==> config.mk <==
export PLATFORM = asap7
export DESIGN_NAME = uart_rx_led_app
export DESIGN_NICKNAME = d
export VERILOG_FILES = /design/src/rtl/uart_rx_led_app.sv
export SDC_FILE = /design/constraint.sdc
export NUM_CORES = 1
export LEC_CHECK = 0
export BUFFER_PORTS_ARGS = -buffer_cell BUFx2_ASAP7_75t_R
export CORE_MARGIN = 3
export CORE_UTILIZATION = 50
export CORNER = BC
export DETAILED_ROUTE_END_ITERATION = 6
export PLACE_DENSITY_LB_ADDON = 0.08
export SLEW_MARGIN = 20
export SYNTH_ARGS = -nofsm -noshare
export SYNTH_HDL_FRONTEND = slang
export SYNTH_SLANG_ARGS = --single-unit
==> constraint.sdc <==
# times in ps, capacitances in fF
create_clock -name clk_i -period 450 [get_ports clk_i]
set_input_delay 90 -clock clk_i [delete_from_list [all_inputs] [get_ports clk_i]]
set_output_delay 90 -clock clk_i [all_outputs]
set_load 2 [all_outputs]
==> src/rtl/uart_rx_led_app.sv <==
// 8N1 UART receiver driving a one-hot LED command display with an idle timeout
// and a heartbeat toggled by '.' characters.
module uart_rx_led_app #(
  parameter int CLKS_PER_BIT = 868,
  parameter int TIMEOUT_CLKS = 300_000_000
) (
  input  logic       clk_i,
  input  logic       rst_n_i,
  input  logic       uart_rx_data_i,
  output logic [7:0] rx_byte_o,
  output logic       rx_valid_o,
  output logic       rx_frame_err_o,
  output logic       rx_active_o,
  output logic [3:0] led_o,
  output logic       heartbeat_o,
  output logic       bad_char_o
);

  localparam int CNT_W = (CLKS_PER_BIT > 1) ? $clog2(CLKS_PER_BIT) : 1;
  localparam int TMO_W = $clog2(TIMEOUT_CLKS);
  localparam logic [CNT_W-1:0] CNT_MAX = CNT_W'(CLKS_PER_BIT - 1);
  localparam logic [CNT_W-1:0] CNT_MID = CNT_W'((CLKS_PER_BIT - 1) / 2);
  localparam logic [TMO_W-1:0] TMO_MAX = TMO_W'(TIMEOUT_CLKS - 1);

  typedef enum logic [2:0] {
    S_IDLE      = 3'd0,
    S_START     = 3'd1,
    S_DATA      = 3'd2,
    S_STOP      = 3'd3,
    S_WAIT_HIGH = 3'd4
  } state_t;

  logic             sync1_r, sync2_r;
  state_t           state_r, state_s;
  logic [CNT_W-1:0] cnt_r, cnt_s;
  logic [2:0]       idx_r, idx_s;
  logic [7:0]       shift_r, shift_s;
  logic [7:0]       byte_r, byte_s;
  logic             valid_r, valid_s;
  logic             ferr_r, ferr_s;
  logic             active_r;
  logic [TMO_W-1:0] tmo_r, tmo_s;
  logic [3:0]       led_r, led_s;
  logic             hb_r, hb_s;
  logic             bad_r, bad_s;

  // Two-flop synchronizer; idles high so reset looks like an idle line.
  always_ff @(posedge clk_i or negedge rst_n_i) begin
    if (!rst_n_i) begin
      sync1_r <= 1'b1;
      sync2_r <= 1'b1;
    end else begin
      sync1_r <= uart_rx_data_i;
      sync2_r <= sync1_r;
    end
  end

  // Receiver next-state, sampling and pulse generation.
  always_comb begin
    state_s = state_r;
    cnt_s   = cnt_r;
    idx_s   = idx_r;
    shift_s = shift_r;
    byte_s  = byte_r;
    valid_s = 1'b0;
    ferr_s  = 1'b0;
    case (state_r)
      S_IDLE: begin
        cnt_s = '0;
        idx_s = 3'd0;
        if (!sync2_r) state_s = S_START;
        else          state_s = S_IDLE;
      end
      S_START: begin
        if (cnt_r == CNT_MID) begin
          cnt_s = '0;
          if (!sync2_r) state_s = S_DATA;
          else          state_s = S_IDLE;
        end else begin
          cnt_s = cnt_r + CNT_W'(1);
        end
      end
      S_DATA: begin
        if (cnt_r == CNT_MAX) begin
          cnt_s          = '0;
          shift_s[idx_r] = sync2_r;
          if (idx_r == 3'd7) begin
            idx_s   = 3'd0;
            state_s = S_STOP;
          end else begin
            idx_s = idx_r + 3'd1;
          end
        end else begin
          cnt_s = cnt_r + CNT_W'(1);
        end
      end
      S_STOP: begin
        if (cnt_r == CNT_MAX) begin
          cnt_s = '0;
          if (sync2_r) begin
            byte_s  = shift_r;
            valid_s = 1'b1;
            state_s = S_IDLE;
          end else begin
            ferr_s  = 1'b1;
            state_s = S_WAIT_HIGH;
          end
        end else begin
          cnt_s = cnt_r + CNT_W'(1);
        end
      end
      S_WAIT_HIGH: begin
        cnt_s = '0;
        if (sync2_r) state_s = S_IDLE;
        else         state_s = S_WAIT_HIGH;
      end
      default: begin
        state_s = S_IDLE;
        cnt_s   = '0;
        idx_s   = 3'd0;
      end
    endcase
  end

  // Receiver state and output registers.
  always_ff @(posedge clk_i or negedge rst_n_i) begin
    if (!rst_n_i) begin
      state_r  <= S_IDLE;
      cnt_r    <= '0;
      idx_r    <= 3'd0;
      shift_r  <= 8'h00;
      byte_r   <= 8'h00;
      valid_r  <= 1'b0;
      ferr_r   <= 1'b0;
      active_r <= 1'b0;
    end else begin
      state_r  <= state_s;
      cnt_r    <= cnt_s;
      idx_r    <= idx_s;
      shift_r  <= shift_s;
      byte_r   <= byte_s;
      valid_r  <= valid_s;
      ferr_r   <= ferr_s;
      active_r <= (state_s != S_IDLE);
    end
  end

  // Command decode and idle timeout; a valid byte always beats the timeout.
  always_comb begin
    led_s = led_r;
    hb_s  = hb_r;
    bad_s = 1'b0;
    tmo_s = tmo_r;
    if (valid_r) begin
      tmo_s = '0;
      case (byte_r)
        8'h61:   led_s = 4'b0001;
        8'h62:   led_s = 4'b0010;
        8'h63:   led_s = 4'b0100;
        8'h64:   led_s = 4'b1000;
        8'h2E:   hb_s  = ~hb_r;
        default: bad_s = 1'b1;
      endcase
    end else begin
      if (tmo_r != TMO_MAX) tmo_s = tmo_r + TMO_W'(1);
      else                  tmo_s = tmo_r;
      if (tmo_s == TMO_MAX) led_s = 4'b0000;
      else                  led_s = led_r;
    end
  end

  // Display registers.
  always_ff @(posedge clk_i or negedge rst_n_i) begin
    if (!rst_n_i) begin
      tmo_r <= '0;
      led_r <= 4'b0000;
      hb_r  <= 1'b0;
      bad_r <= 1'b0;
    end else begin
      tmo_r <= tmo_s;
      led_r <= led_s;
      hb_r  <= hb_s;
      bad_r <= bad_s;
    end
  end

  assign rx_byte_o      = byte_r;
  assign rx_valid_o     = valid_r;
  assign rx_frame_err_o = ferr_r;
  assign rx_active_o    = active_r;
  assign led_o          = led_r;
  assign heartbeat_o    = hb_r;
  assign bad_char_o     = bad_r;

endmodule

======== Word level (Yosys, flattened, before mapping) ========
Index checks and enable logic that the tools add are counted.
storage, ports and cells
  register bits ........................... 72
  word-level logic and storage cells ...... 80
cells by class
  $add $sub $neg .......................... 3
  order comparisons ....................... 2
  muxes and demuxes ....................... 31
  reduce and logical (&&, ||, !) cells .... 12
  equality and inequality tests ........... 16
  bitwise gates (word level) .............. 2
operator list
  operator               count
  $mux 29                3
  $eq 8x7->1 const B     4
  $add 29x1->29 const B  1
  $eq 29x29->1 const B   1
  $ne 29x29->1 const B   1
  $mux 3                 7
  $mux 10                2
  $pmux 10 s2            1
  $pmux 4 s4             1
  $pmux 3 s5             1
  $add 10x1->10 const B  1
  $eq 10x10->1 const B   1
  $eq 10x9->1 const B    1
  $mux 1                 10
  $bwmux 8               1
  $eq 8x6->1 const B     1
  $mux 4                 2
  $reduce_and 2->1       4
  $eq 3x2->1 const B     2
  $eq 3x3->1 const B     2
  $pmux 3 s2             1
  $ne 5x1->1 const B     1
  $reduce_or 5->1        1
  $lt 3x4->1 const B     1
  other kinds (14)       15

======== Logic depth before layout (Yosys ltp) ========
Gate-level depths: netlist of the first run.
  depth in word-level cells ............... 6
  gate-level depth with buffers ........... 9
  gate-level depth less buffers ........... 8

======== Worst setup path before layout of the first run ========
No wires, ideal clock.
  kind .................................... register -> register
  start point ............................. register tmo_r[1]
  end point ............................... register led_r[1], in the netlist led_o[1]
  data required time ...................... 444.3 ps
  stages on the path, launching flop included .. 10
  setup time .............................. 5.7 ps
  path slack .............................. 146.6 ps
  path buffers ............................ 1
  arrival time ............................ 297.6 ps
  cell sequence ........................... DFFASRHQNx1 -> OR5x2 -> OR3x1 -> BUFx6f -> OR3x2 -> OR5x1 -> AO21x1 -> OA21x2 -> OR5x1 -> AO32x1
between the ends
  cells in the longest elaborated chain, start to end .. 6
  elaborated cells on any way between the ends .. 7
  those cells by class .................... 1 x add/sub; 2 x eq/ne; 2 x mux; 2 x reduce/logical
ends and longest elaborated chain
  element                                               line  RTL
  start: declaration                                    42    logic [TMO_W-1:0] tmo_r, tmo_s;
  start signal: assignment                              180   tmo_r <= tmo_s;
  $add 29x1->29 / $ne 29x29->1 (equally long branches)  165   if (tmo_r != TMO_MAX) tmo_s = tmo_r + TMO_W'(1);
  $mux 29 (*)                                           165
  $mux 29 (*)                                           154   if (valid_r) begin
  $eq 29x29->1 (*)                                      167   if (tmo_s == TMO_MAX) led_s = 4'b0000;
  $reduce_bool 2->1 (no source line) (*)                n/a
  $reduce_and 2->1 (no source line) (*)                 n/a
  end signal: assignment                                181   led_r <= led_s;
  end: declaration                                      43    logic [3:0] led_r, led_s;
Mark *: on every way between the ends. The rest lies on a longest branch, timed or not. The select of a mux whose other input is x is not followed.
A chain may end at the register's enable or synchronous reset.

======== Worst setup path in the final report of the first run ========
Ends and elaborated chain as after synthesis.

==> results, run 1 <==
- The flow ran to the end, and the final reports show no timing, DRC or antenna violations.
- The worst voltage drop across the vdd grid is 1970 uV.
- The clock insertion delay at the later pin of the skew report is roughly 47 ps.
- The signed area change from the synthesized netlist to the final layout is 12.9%.
- The number of global-route vias before repair was 3,325.
- For this block, the via count after detailed routing is approximately 3,600.
- The final count of negative-setup-slack endpoints is 0.
- The die is 16.6 um tall.
- The net switching share of the total power is 33.2%.
- The first global-routing pass estimated 1590 um of wire.
- The die covers 274 sq um.
- The average wire per cell in the routed design is 1.75 um.
- For this run, the number of Yosys warnings is 1.
- The slowest stage of the critical path is the DFFASRHQNx1_ASAP7_75t_R cell.
- The period utilization is 78.6%.
- Power spread over the standard cell area amounts to between 4000 and 5000 mW/mm^2.
- The critical path's largest stage delay is 60 ps.
- The top metal layer carrying routed signals is M5.
- Derived from the worst setup path, the maximum achievable clock frequency is 2830 MHz.
- The number of setup buffers added after CTS is 0.
- The dominant cell type by count on the critical path is OR3x1_ASAP7_75t_R.
- The buffer depth of the longest clock path is 2.
- For the pin with the worst max-slew slack, the measured transition is 186 ps.
- In the final timing run, aggregate negative setup slack is 0 ps.
- In this run the standard cell core region covers 107 sq um.
- The tree is rooted in a BUFx2_ASAP7_75t_R.
- After synthesis the cells add up to roughly 56 sq um.
- The critical path startpoint category is a flop.
- The total clock buffers created by CTS is 9.
- The wire-length estimate of the detail-placed layout is 716 um.
- The starting density of the core is roughly half.
- The top flip-flop cell by instance count after synthesis is DFFASRHQNx1_ASAP7_75t_R.
- The routed design uses approximately 66 um of M4 wire.
- In the synthesized netlist, the number of instances is 374.
- Across the routed clock network, the largest skew measured is 3.93 ps.
- The class of the worst hold path is reg -> reg.
- The clock sink total is 72.
- Of the total power, registers draw between 40% and 50%.
- In this run, synthesis produced a sequential element count of 72.
- Averaged over all synthesized cells, the footprint is 0.149 sq um.
- The async set or reset register ratio after synthesis is 100%.
- The M2 layer wirelength in the final routing is 383 um.
- The post-cts repair resize count is 0.
- The final hold violation count is 0.
- The final antenna diode count is 0.
- Of the cells placed in the final design, the portion with a size suffix greater than 1 is 27.4%.
- The proportion of power drawn by combinational gates is under 10%.
- The first TritonRoute pass finished after 3 iterations.
- The sequential share of the synthesized area is between 40 and 50%.
- In the global route stage, overall resource usage came out at roughly 4.3%.
- For this design the static power due to leakage is 0.0312 uW.
- The total overflow left after global routing is 0.
- The count of pins over their slew limit is 0.
- The clock network burns 48.9% of the power.
- The unique cell type count in the Yosys netlist is 31.
- The detailed-route vias per instance is 6.65.
- The detailed router's first-iteration violation count is 93.
- The top cell types in the final layout, fill and taps aside, are DFFASRHQNx1_ASAP7_75t_R, TIEHIx1_ASAP7_75t_R, INVx1_ASAP7_75t_R.
- Setup repair after global routing left no endpoint under its margin.
- The worst setup path is captured at a flop.
- The critical path in this run is classified as reg -> reg.
- The internal portion of total power is 196 uW.
- The congestion estimate from routability-driven global placement came to roughly 0.54.
- The endpoint required time on the critical path is 493 ps.
- The number of cells after detailed placement is 528.
- The clock slew at the register clock pins of the worst setup and hold paths is 27 ps.
- The finished layout holds ~540 standard cells, fillers aside.
- The post-layout utilization of the core is ~58%.
- For this block, the routed nets add up to 950 um of wire.
- The tool flagged a number of max-cap violations equal to 0.
- The DRC violations left is 0.
- Headroom to the max-slew limit came out at 41.8%.
- The count of nets left with antenna violations once routing finished came out at 0.
- The signal on the critical path passes through OR5x2 -> OR3x1 -> OR3x1 -> OR3x1 -> XOR2x2 -> OR4x1 -> OR5x1 -> AO32x1.
- The number of I/O port buffers is 19.
- The clock period minus worst slack is 354 ps.
- The number of hold-repair buffers added at the cts stage is 0.
- The final layout contains 466 nets.
- The floorplan has 38 rows.
- The signal arrival time at the worst endpoint is 397 ps.
- 20 I/O pins were placed.
- The H-tree was split into 3 levels.
- The switching power total is 97.8 uW.
- The largest net degree at the start of global routing is 53.
- TritonCTS built the clock tree.
- Of all nets on the critical path, the largest fanout is 11.
- The sum of M3 wire segment lengths after detailed routing is 488 um.
- The die is 16.6 um wide.
[Yosys cell counts, types with 2 or more instances]
master,count,area (sq um)
AND5x1_ASAP7_75t_R,2,0.233
AND3x1_ASAP7_75t_R,25,2.19
AO21x1_ASAP7_75t_R,10,0.875
OR2x2_ASAP7_75t_R,15,1.31
OR3x1_ASAP7_75t_R,26,2.27
AND4x1_ASAP7_75t_R,12,1.22
OA21x2_ASAP7_75t_R,26,2.65
DFFASRHQNx1_ASAP7_75t_R,72,27.3
BUFx2_ASAP7_75t_R,13,0.948
NOR2x1_ASAP7_75t_R,13,1.14
NAND3x1_ASAP7_75t_R,2,0.321
INVx1_ASAP7_75t_R,39,1.71
OA211x2_ASAP7_75t_R,3,0.350
AOI21x1_ASAP7_75t_R,5,0.583
OR4x1_ASAP7_75t_R,10,1.02
NAND2x1_ASAP7_75t_R,24,2.10
OR5x1_ASAP7_75t_R,10,1.17
XOR2x2_ASAP7_75t_R,12,1.92
OAI21x1_ASAP7_75t_R,9,1.05
XNOR2x2_ASAP7_75t_R,8,1.28
AO32x1_ASAP7_75t_R,2,0.233
NOR3x1_ASAP7_75t_R,3,0.481
AND2x2_ASAP7_75t_R,25,2.19
[kinds of logic after synthesis]
group                  Yosys count  share of synthesized area, %
AO/OA/AOI/OAI                   59                          11.6
flip-flops                      72                          49.0
buffers and inverters           53                          5.03
XOR/XNOR                        20                          5.76
other                            1                        0.0786
AND/OR/NAND/NOR                169                          28.5
[routing by layer]
layer / vias to the layer above / track usage (%)
M7: - / 0
M6: 0 / 0
M5: 0 / 0.850
M4: 22 / 1.54
M3: 137 / 8.64
M2: 2064 / 9.53
M1: 1387 / -
[critical path, delay by kind of cell, from the launching register on]
| family | cells | cell delay [ps] |
|---|---|---|
| AOI/OAI and AO/OA | 1 | 25 |
| DFF | 1 | 60 |
| xor gates and xnor gates | 1 | 20 |
| and+or+nand+nor | 6 | 241 |
[worst paths after layout]
| path | from | to | slack [ps] | cells after the start |
|---|---|---|---|---|
| setup / recovery | tmo_r[1]$_DFF_PN0_ | led_o[1]$_DFFE_PN0P_ | 96 | 8 |
| hold / removal | sync1_r$_DFF_PN1_ | sync2_r$_DFF_PN1_ | 33 | 1 |
| setup reg to reg | tmo_r[1]$_DFF_PN0_ | led_o[1]$_DFFE_PN0P_ | 96 | 8 |
| hold reg to reg | sync1_r$_DFF_PN1_ | sync2_r$_DFF_PN1_ | 33 | 1 |
| max in group asynchronous | rst_n_i | sync1_r$_DFF_PN1_ | 304 | 1 |
| min in group asynchronous | rst_n_i | tmo_r[3]$_DFF_PN0_ | 71 | 1 |
[cell type report]
| cell class | instances | area (sq um) |
|---|---|---|
| Clock buffer | 11 | 1.06 |
| Tie cell | 72 | 3.15 |
| Fill cell | 577 | 44.6 |
| Tap cell | 76 | 2.22 |
| Inverter | 39 | 1.71 |
| Sequential cell | 72 | 27.3 |
| Timing Repair Buffer | 21 | 1.56 |
| Multi-Input combinational cell | 248 | 25.5 |
| Clock inverter | 4 | 0.335 |
[metrics by stage]
stage / total power (uW) / hold WS, ps / setup WS, ps / cell area [sq um]
2_1_floorplan: 150 / 30.8 / 147 / 58.8
3_3_place_gp: 155 / 32.1 / 106 / 61.5
3_5_place_dp: 155 / 32.7 / 101 / 61.5
4_1_cts: 299 / 33.0 / 97.5 / 62.9
5_1_grt: 307 / 33.9 / 88.6 / 62.9
6_report: 294 / 32.6 / 96.1 / 62.9
[power by group through the flow]
| stage | Combinational [uW] | Clock [uW] | Sequential [uW] |
|---|---|---|---|
| floorplan | 6.55 | 0 | 143 |
| global placement | 11.2 | 0 | 144 |
| detailed placement | 11.3 | 0 | 144 |
| CTS | 11.3 | 148 | 139 |
| global route | 12.5 | 155 | 139 |
| finish | 11.3 | 144 | 139 |
[flip-flops by register name, indices dropped and copies added, names as in the netlist]
name / count
heartbeat_o: 1
sync1_r: 1
sync2_r: 1
rx_frame_err_o: 1
shift_r: 8
bad_char_o: 1
tmo_r: 29
rx_byte_o: 8
idx_r: 3
rx_active_o: 1
cnt_r: 10
led_o: 4
rx_valid_o: 1
state_r: 3
No activity file was read; power rests on OpenSTA's default activity.
==> run 2, diff against run 1 <==
- clock period: 450 -> 300 ps (I/O delays scaled with it)
==> run 2 against run 1 <==
Effect of this change:
- wire length grew 2.9%
- global-route usage increased by 0.063 points
- via count rose by 1.8%
- fmax rose by 22%
- final cell count grew 2.9%
- non-clock buffer count rose by 15
- flip-flop and latch count unchanged
- utilization rose by 1.4 points
- count of clock-buffer cells in the layout grew 3
- register-to-register slack worse by 85 ps
- combinational power up 58%
- die area unchanged
==> results, run 2 (synthesis gave the netlist of run 1 again) <==
- Status: complete, no violations (unchanged).
- The average wire per cell in the routed design is 1.75 um (about the same).
- The clock tree root buffer cell is BUFx2_ASAP7_75t_R (unchanged).
- The standard cell core area is 107 sq um (unchanged).
- The period utilization is 96.4% (was 78.6%).
- Cell-by-cell listing of the critical path: OR5x2 -> OR3x1 -> BUFx6f -> OR3x2 -> OR5x1 -> AO21x1 -> OA21x2 -> OR5x1 -> AO32x1 (was OR5x2 -> OR3x1 -> OR3x1 -> OR3x1 -> XOR2x2 -> OR4x1 -> OR5x1 -> AO32x1).
- The signal arrival time at the worst endpoint is 333 ps (was 397 ps).
- The startpoint of the lowest-slack register-to-register path is tmo_r[0]$_DFF_PN0_ (was tmo_r[1]$_DFF_PN0_).
- The number of top-level pins is 20 (unchanged).
- The remaining global-route overflow is 0 (unchanged).
- The sum of internal, switching and leakage power is 444 uW (was 294 uW).
- The signed area change from the synthesized netlist to the final layout is 15.5% (was 12.9%).
- The detailed-route vias per instance is 6.57 (was 6.65).
- The flip-flop count of the largest register after layout came to 29 (unchanged).
- The number of I/O port buffers is 19 (unchanged).
- The clock sink total was 72 (unchanged).
- The detailed router's first-iteration violation count was 69 (was 93).
- The clock tree from TritonCTS is done (unchanged).
- The class of the worst hold path is in -> reg (was reg -> reg).
- The final-layout setup total negative slack is 0 ps (unchanged).
- The slew at the pin closest to its max-slew limit was 134 ps (was 186 ps).
- The endpoint required time on the critical path is 344 ps (was 493 ps).
- The M2 layer wirelength in the final routing is 389 um (was 383 um).
- The proportion of power drawn by combinational gates came to 4.0% (was 3.9%).
- The dominant cell type by count on the critical path is OR5x1_ASAP7_75t_R (was OR3x1_ASAP7_75t_R).
- The final count of negative-setup-slack endpoints is 0 (unchanged).
- The fill cell instance count of the final layout is 606 (was 577).
- The first-pass GRT wire length came to 1590 um (about the same).
- The sequential cell area is 27.3 sq um (unchanged).
- The largest driver fanout on the critical path is 10 (was 11).
- The sum of M3 wire segment lengths after detailed routing was 495 um (was 488 um).
- The area occupied by multi-input gates is 25.5 sq um (unchanged).
- The final hold violation count came to 0 (unchanged).
- The post-layout instance area was 64.3 sq um (was 62.9 sq um).
- The launching instance or port of the critical path is tmo_r[0]$_DFF_PN0_ (was tmo_r[1]$_DFF_PN0_).
- The highest achievable clock rate was 3460 MHz (was 2830 MHz).
- The internal portion of total power is 303 uW (was 196 uW).
- The number of setup buffers added after CTS is 0 (unchanged).
- The count of pins over their slew limit was 0 (unchanged).
- The worst clock skew is 3.62 ps (was 3.93 ps).
- The total length of routed wires is 978 um (was 950 um).
- The final antenna diode count is 0 (unchanged).
- The clock slew at the register clock pins of the worst setup and hold paths is 25 ps (was 27 ps).
- The die area is 274 sq um (unchanged).
- The total half-perimeter wirelength after legalization and detailed placement is 738 um (was 716 um).
- The worst slew slack as a fraction of its limit is 58.2% (was 41.8%).
- The total clock buffers created by CTS came to 9 (unchanged).
- The starting density of the core is 51.8% (unchanged).
- The worst voltage drop across the vdd grid is 2650 uV (was 1970 uV).
- The highest-delay cell along the critical path is DFFASRHQNx1_ASAP7_75t_R (unchanged).
- Setup repair after global routing missed its margin: false (unchanged).
- Commonest cells after routing, fill and taps aside: DFFASRHQNx1_ASAP7_75t_R, TIEHIx1_ASAP7_75t_R, INVx1_ASAP7_75t_R (unchanged).
- The DRC violations left is 0 (unchanged).
- The via count of the routed design was 3,675 (was 3,610).
- The critical path startpoint category is a flop (unchanged).
- The global placement routability congestion is 0.531 (was 0.538).
- The clock insertion delay at the later pin of the skew report came to 47 ps (about the same).
- The net total in the final layout is 481 (was 466).
- The placed instance area came to 62.9 sq um (was 61.5 sq um).
- The max capacitance violation total is 0 (unchanged).
- The leakage power summed over all cells was 0.0335 uW (was 0.0312 uW).
- The width of the chip is 16.6 um (unchanged).
- The share of cells above drive strength 1 is 29.8% (was 27.4%).
- The start point of the worst min-delay path is uart_rx_data_i (was sync1_r$_DFF_PN1_).
- The largest net degree at the start of global routing was 37 (was 53).
- The M4 wire length came to 73 um (was 66 um).
- The net switching share of the total power is 31.9% (was 33.2%).
- The type of the worst setup path is reg -> reg (unchanged).
- The deepest level of the CTS H-tree was 3 (unchanged).
- The standard-cell row count is 38 (unchanged).
- The total global-route track usage was 4.31% (was 4.25%).
- The sequential fraction of design power is 46.9% (was 47.3%).
- The number of nets with antenna violations after routing is 0 (unchanged).
- The clock period minus worst slack is 289 ps (was 354 ps).
- The buffer depth of the longest clock path is 2 (unchanged).
- The total buffers and inverters traversed by the critical path was 1 (was 0).
- The detailed-router iteration count before antenna repair came to 3 (unchanged).
- The category of the worst setup path capture point is a flop (unchanged).
- The power density over cell area was 6910 mW/mm^2 (was 4680 mW/mm^2).
- The worst slack on hold paths was 9.29 ps (was 32.6 ps).
- The register with the most flip-flops is tmo_r (unchanged).
- The number of hold-repair buffers added at the cts stage is 0 (unchanged).
- The clock share of power is 49.0% (was 48.9%).
- The critical path's largest stage delay was 45 ps (was 60 ps).
- The top cell family by delay on the critical path is simple AND/OR/NAND/NOR gates (unchanged).
- The number of global-route vias before repair is 3,323 (was 3,325).
- Biggest regs: tmo_r (29), cnt_r (10) (unchanged).
- The post-cts repair resize count is 0 (unchanged).
- The switching power total is 142 uW (was 97.8 uW).
- The die height was 16.6 um (unchanged).
run 2: path summary, 6_finish.rpt:
path / endpoint / slack, ps / cells past startpoint
max: led_o[3]$_DFFE_PN0P_ / 11 / 9
min: sync1_r$_DFF_PN1_ / 9 / 1
max reg2reg: led_o[3]$_DFFE_PN0P_ / 11 / 9
min reg2reg: sync2_r$_DFF_PN1_ / 33 / 1
max in group asynchronous: led_o[3]$_DFFE_PN0P_ / 209 / 2
min in group asynchronous: tmo_r[13]$_DFF_PN0_ / 30 / 1
run 2: stage by stage:
step                      worst slack [ps]  std cells  util, %
after floorplan                       1.78        445        -
after global placement                17.1        543     58.5
after detailed placement              15.3        543     58.5
after CTS                             11.5        559     59.8
after global routing                  5.73        559     59.8
final                                 10.7        559     59.8
run 2: power groups by stage:
stage | clock (uW) | sequential [uW] | combinational, uW
after floorplan | 0 | 215 | 9.82
final | 218 | 209 | 17.9
after detailed placement | 0 | 216 | 17.7
after global placement | 0 | 216 | 17.6
after CTS | 221 | 209 | 17.7
after global routing | 233 | 209 | 19.7
run 2: cell type report:
class | instances | area share, %
Clock buffer | 14 | 1.99
Timing Repair Buffer | 36 | 4.65
Inverter | 39 | 2.65
Clock inverter | 2 | 0.227
Sequential cell | 72 | 42.4
Tie cell | 72 | 4.90
Tap cell | 76 | 3.45
Multi-Input combinational cell | 248 | 39.7
run 2: metal layers:
layer	vias up	part of all wire, %	track usage (%)
M7	-	0	0
M6	0	0	0
M5	0	1.9	1.09
M4	22	7.5	1.59
M3	150	51	8.48
M2	2085	40	9.77
M1	1418	-	-
==> run 3, diff against run 2 <==
- ABC_AREA: default -> 1
==> run 3 against run 2 <==
Effect of this change:
- clock power increased by 20%
- critical path depth increased by 3
- largest cell class is now multi-input gates
- utilization decreased by 0.78 points
- sequential power about the same
==> results, run 3 <==
- The standard-cell row count is 41 (was 38).
- The clock tree root buffer cell is BUFx4_ASAP7_75t_R (was BUFx2_ASAP7_75t_R).
- The top flip-flop cell by instance count after synthesis is DFFASRHQNx1_ASAP7_75t_R (unchanged).
- The register with the most flip-flops is tmo_r (unchanged).
- The via count of the routed design is 4,272 (was 3,675).
- The worst slew slack as a fraction of its limit is 61.8% (was 58.2%).
- The largest driver fanout on the critical path is 12 (was 10).
- Most instantiated cells after synthesis: NOR2x1_ASAP7_75t_R, INVx1_ASAP7_75t_R, NAND2x1_ASAP7_75t_R (was DFFASRHQNx1_ASAP7_75t_R, INVx1_ASAP7_75t_R, OA21x2_ASAP7_75t_R, OR3x1_ASAP7_75t_R).
- The unique cell type count in the Yosys netlist came to 30 (was 31).
- The complex-gate fraction of the synthesized area came to 10.4% (was 11.6%).
- The signal arrival time at the worst endpoint is 313 ps (was 333 ps).
- The remaining global-route overflow is 0 (unchanged).
- The net total in the final layout is 616 (was 481).
- The number of hold-repair buffers added at the cts stage came to 0 (unchanged).
- The proportion of netlist area held by the largest area contributor came to 40.8% (was 49.0%).
- The detailed-route vias per instance is 6.10 (was 6.57).
- The commonest non-fill, non-tap cell in the layout is NOR2x1_ASAP7_75t_R.
- The starting density of the core is 52.5% (was 51.8%).
- The DRC violations left is 0 (unchanged).
- The worst clock skew was 3.15 ps (was 3.62 ps).
- The largest net degree at the start of global routing is 27 (was 37).
- The first-pass GRT wire length is 1880 um (was 1590 um).
- The async set or reset register ratio after synthesis is 100% (unchanged).
- The non-filler instance count after layout is 700 (was 559).
- The post-layout instance area came to 75.2 sq um (was 64.3 sq um).
- The final antenna diode count is 0 (unchanged).
- The class of the worst hold path is in -> reg (unchanged).
- The deepest level of the CTS H-tree was 3 (unchanged).
- The final-layout setup total negative slack is 0 ps (unchanged).
- The post-synthesis share of cell area spent on full adders, half adders and majority gates was 0% (unchanged).
- The worst hold path stage count is 1 (unchanged).
- The post-cts repair resize count is 0 (unchanged).
- The leakage power summed over all cells came to 0.0370 uW (was 0.0335 uW).
- The instance count on the critical path came to 12 (was 9).
- Cell types occupying the most area after synthesis: DFFASRHQNx1_ASAP7_75t_R, NOR2x1_ASAP7_75t_R, NAND2x1_ASAP7_75t_R, INVx1_ASAP7_75t_R, AND3x1_ASAP7_75t_R (was DFFASRHQNx1_ASAP7_75t_R, OA21x2_ASAP7_75t_R, OR3x1_ASAP7_75t_R, AND2x2_ASAP7_75t_R, AND3x1_ASAP7_75t_R).
- The final count of negative-setup-slack endpoints is 0 (unchanged).
- The share of cells above drive strength 1 is 18.0% (was 29.8%).
- The power density over cell area is 6490 mW/mm^2 (was 6910 mW/mm^2).
- The critical path's largest stage delay was 56 ps (was 45 ps).
- The post-layout utilization of the core is 59.1% (was 59.8%).
- The flip-flop count of the largest register after layout was 29 (unchanged).
- The detailed-router iteration count before antenna repair is 4 (was 3).
- The total length of routed wires came to 1140 um (was 978 um).
- The register bit count reported by yosys is 72 (unchanged).
- The period utilization is 93.0% (was 96.4%).
- The number of I/O port buffers was 19 (unchanged).
- The clock sink total was 72 (unchanged).
- The signed area change from the synthesized netlist to the final layout is 12.4% (was 15.5%).
- Cell-by-cell listing of the critical path: NOR2x2 -> NAND2x2 -> NOR2x2 -> NAND2x2 -> NOR2x2 -> OAI21x1 -> NOR2x1 -> NAND2x1 -> NOR2x1 -> AOI21x1 -> NOR2x2 -> OAI21x1 (was OR5x2 -> OR3x1 -> BUFx6f -> OR3x2 -> OR5x1 -> AO21x1 -> OA21x2 -> OR5x1 -> AO32x1).
- The average wire per cell in the routed design came to 1.62 um (was 1.75 um).
- Biggest regs: tmo_r (29), cnt_r (10) (unchanged).
- The total buffers and inverters traversed by the critical path is 0 (was 1).
- The synthesized instance count came to 516 (was 374).
- The detailed router's first-iteration violation count came to 105 (was 69).
- The total half-perimeter wirelength after legalization and detailed placement is 892 um (was 738 um).
- The fill cell instance count of the final layout is 736 (was 606).
- The library cell occupying the most area in the post-synthesis netlist is DFFASRHQNx1_ASAP7_75t_R (unchanged).
- The number of nets with antenna violations after routing came to 0 (unchanged).
- The highest-delay cell along the critical path is DFFASRHQNx1_ASAP7_75t_R (unchanged).
- The cell with the most instances after synthesis is NOR2x1_ASAP7_75t_R (was DFFASRHQNx1_ASAP7_75t_R).
- The buffer depth of the longest clock path is 2 (unchanged).
- The worst setup margin is 21.1 ps (was 10.7 ps).
- The type of the worst setup path is reg -> reg (unchanged).
- The clock insertion delay at the later pin of the skew report is 48 ps (was 47 ps).
- The post-synthesis simple-gate area fraction was 37.9% (was 28.5%).
- The global placement routability congestion is 0.566 (was 0.531).
- The post-synthesis share of cell area spent on xor and xnor gates is 4.32% (was 5.76%).
- The top cell family by delay on the critical path is simple AND/OR/NAND/NOR gates (unchanged).
- The worst voltage drop across the vdd grid is 2480 uV (was 2650 uV).
- The die height was 17.6 um (was 16.6 um).
- The number of setup buffers added after CTS is 0 (unchanged).
- The critical path startpoint category is a flop (unchanged).
- The number of warning messages in the yosys log is 1 (unchanged).
- The standard cell core area is 127 sq um (was 107 sq um).
- The highest achievable clock rate is 3590 MHz (was 3460 MHz).
- The number of top-level pins is 20 (unchanged).
- Commonest cells after routing, fill and taps aside: NOR2x1_ASAP7_75t_R, INVx1_ASAP7_75t_R, NAND2x1_ASAP7_75t_R (was DFFASRHQNx1_ASAP7_75t_R, TIEHIx1_ASAP7_75t_R, INVx1_ASAP7_75t_R).
- The width of the chip is 17.6 um (was 16.6 um).
- The total clock buffers created by CTS is 9 (unchanged).
- The post-place setup slack was 25.3 ps (was 15.3 ps).
- The dominant cell type by count on the critical path was NOR2x2_ASAP7_75t_R (was OR5x1_ASAP7_75t_R).
- The max capacitance violation total is 0 (unchanged).
- The worst-case reg-to-reg path depth is 12 (was 9).
- The total global-route track usage is 4.67% (was 4.31%).
- The endpoint required time on the critical path is 334 ps (was 344 ps).
- The sequential share of the synthesized area is 40.8% (was 49.0%).
- The number of cells after detailed placement is 684 (was 543).
- The clock slew at the register clock pins of the worst setup and hold paths came to 19 ps (was 25 ps).
- The largest family of logic cells by synthesized area is simple AND/OR/NAND/NOR gates (unchanged).
- Status: complete, no violations (unchanged).
- The clock period minus worst slack is 279 ps (was 289 ps).
- Setup repair after global routing missed its margin: false (unchanged).
- The number of global-route vias before repair came to 3,977 (was 3,323).
- The placed instance area is 73.4 sq um (was 62.9 sq um).
- The final hold violation count is 0 (unchanged).
- The die area is 309 sq um (was 274 sq um).
- The category of the worst setup path capture point was a flop (unchanged).
- The post-synthesis instance area was 66.9 sq um (was 55.7 sq um).
- The count of pins over their slew limit is 0 (unchanged).
- The synthesized area per cell is 0.130 sq um (was 0.149 sq um).
- The slew at the pin closest to its max-slew limit is 122 ps (was 134 ps).
- The clock tree from TritonCTS is done (unchanged).
## run 3: changes by cell type after synthesis, sizes merged, moves of 7 or more
cell   previous run  this run
AO21             10        20
OAI21             9        16
OR2              15         2
OR3              27         1
OR5              11         0
OA21             26        15
NOR2             13       105
NAND2            24        83
INV              39        83
## run 3: worst paths after layout
path,start,endpoint,slack [ps]
max reg2reg,tmo_r[0]$_DFF_PN0_,led_o[3]$_DFFE_PN0P_,21
min,uart_rx_data_i,sync1_r$_DFF_PN1_,8
min reg2reg,sync1_r$_DFF_PN1_,sync2_r$_DFF_PN1_,32
min in group asynchronous,rst_n_i,shift_r[6]$_DFFE_PN0P_,21
max,tmo_r[0]$_DFF_PN0_,led_o[3]$_DFFE_PN0P_,21
max in group asynchronous,rst_n_i,tmo_r[4]$_DFF_PN0_,206
## run 3: kinds of logic after synthesis
kind of cell              Yosys count
and+or+nand+nor                   268
other                               1
xor gates and xnor gates           18
buffers and inverters              91
AOI/OAI and AO/OA                  66
DFF                                72
## run 3: per-layer routing
metal  routed length, um  track usage, %  vias to the layer above
M4                    66            1.19                       19
M7                     0               0                        -
M5                    19            1.46                        0
M2                   500            11.2                     2408
M3                   549            8.86                      122
M6                     0               0                        0
M1                     -               -                     1723
## run 3: worst register-to-register path, delay by kind of cell (launching register included)
kind / cells / stage delay, ps
AO/OA/AOI/OAI: 3 / 50
flip-flops: 1 / 56
AND/OR/NAND/NOR: 9 / 160
## run 3: cell type report
cell class	instances	area, sq um	area share, %
Inverter	83	3.67	4.89
Clock buffer	11	1.33	1.76
Multi-Input combinational cell	352	35.2	46.8
Tap cell	82	2.39	3.18
Sequential cell	72	27.3	36.3
Timing Repair Buffer	23	1.74	2.31
Clock inverter	5	0.452	0.601
Tie cell	72	3.15	4.19
## run 3: power breakdown
part           switching (uW)  internal, uW  total [uW]
Combinational            16.4          1.27        17.7
Clock                     141           120         261
Sequential              0.518           208         209
## run 3: through the flow
| stage | power, uW | hold WS (ps) |
|---|---|---|
| floorplan | 224 | 30.8 |
| global placement | 233 | 31.1 |
| detailed placement | 233 | 31.8 |
| CTS | 493 | 6.74 |
| global route | 507 | 4.44 |
| finish | 488 | 8.32 |
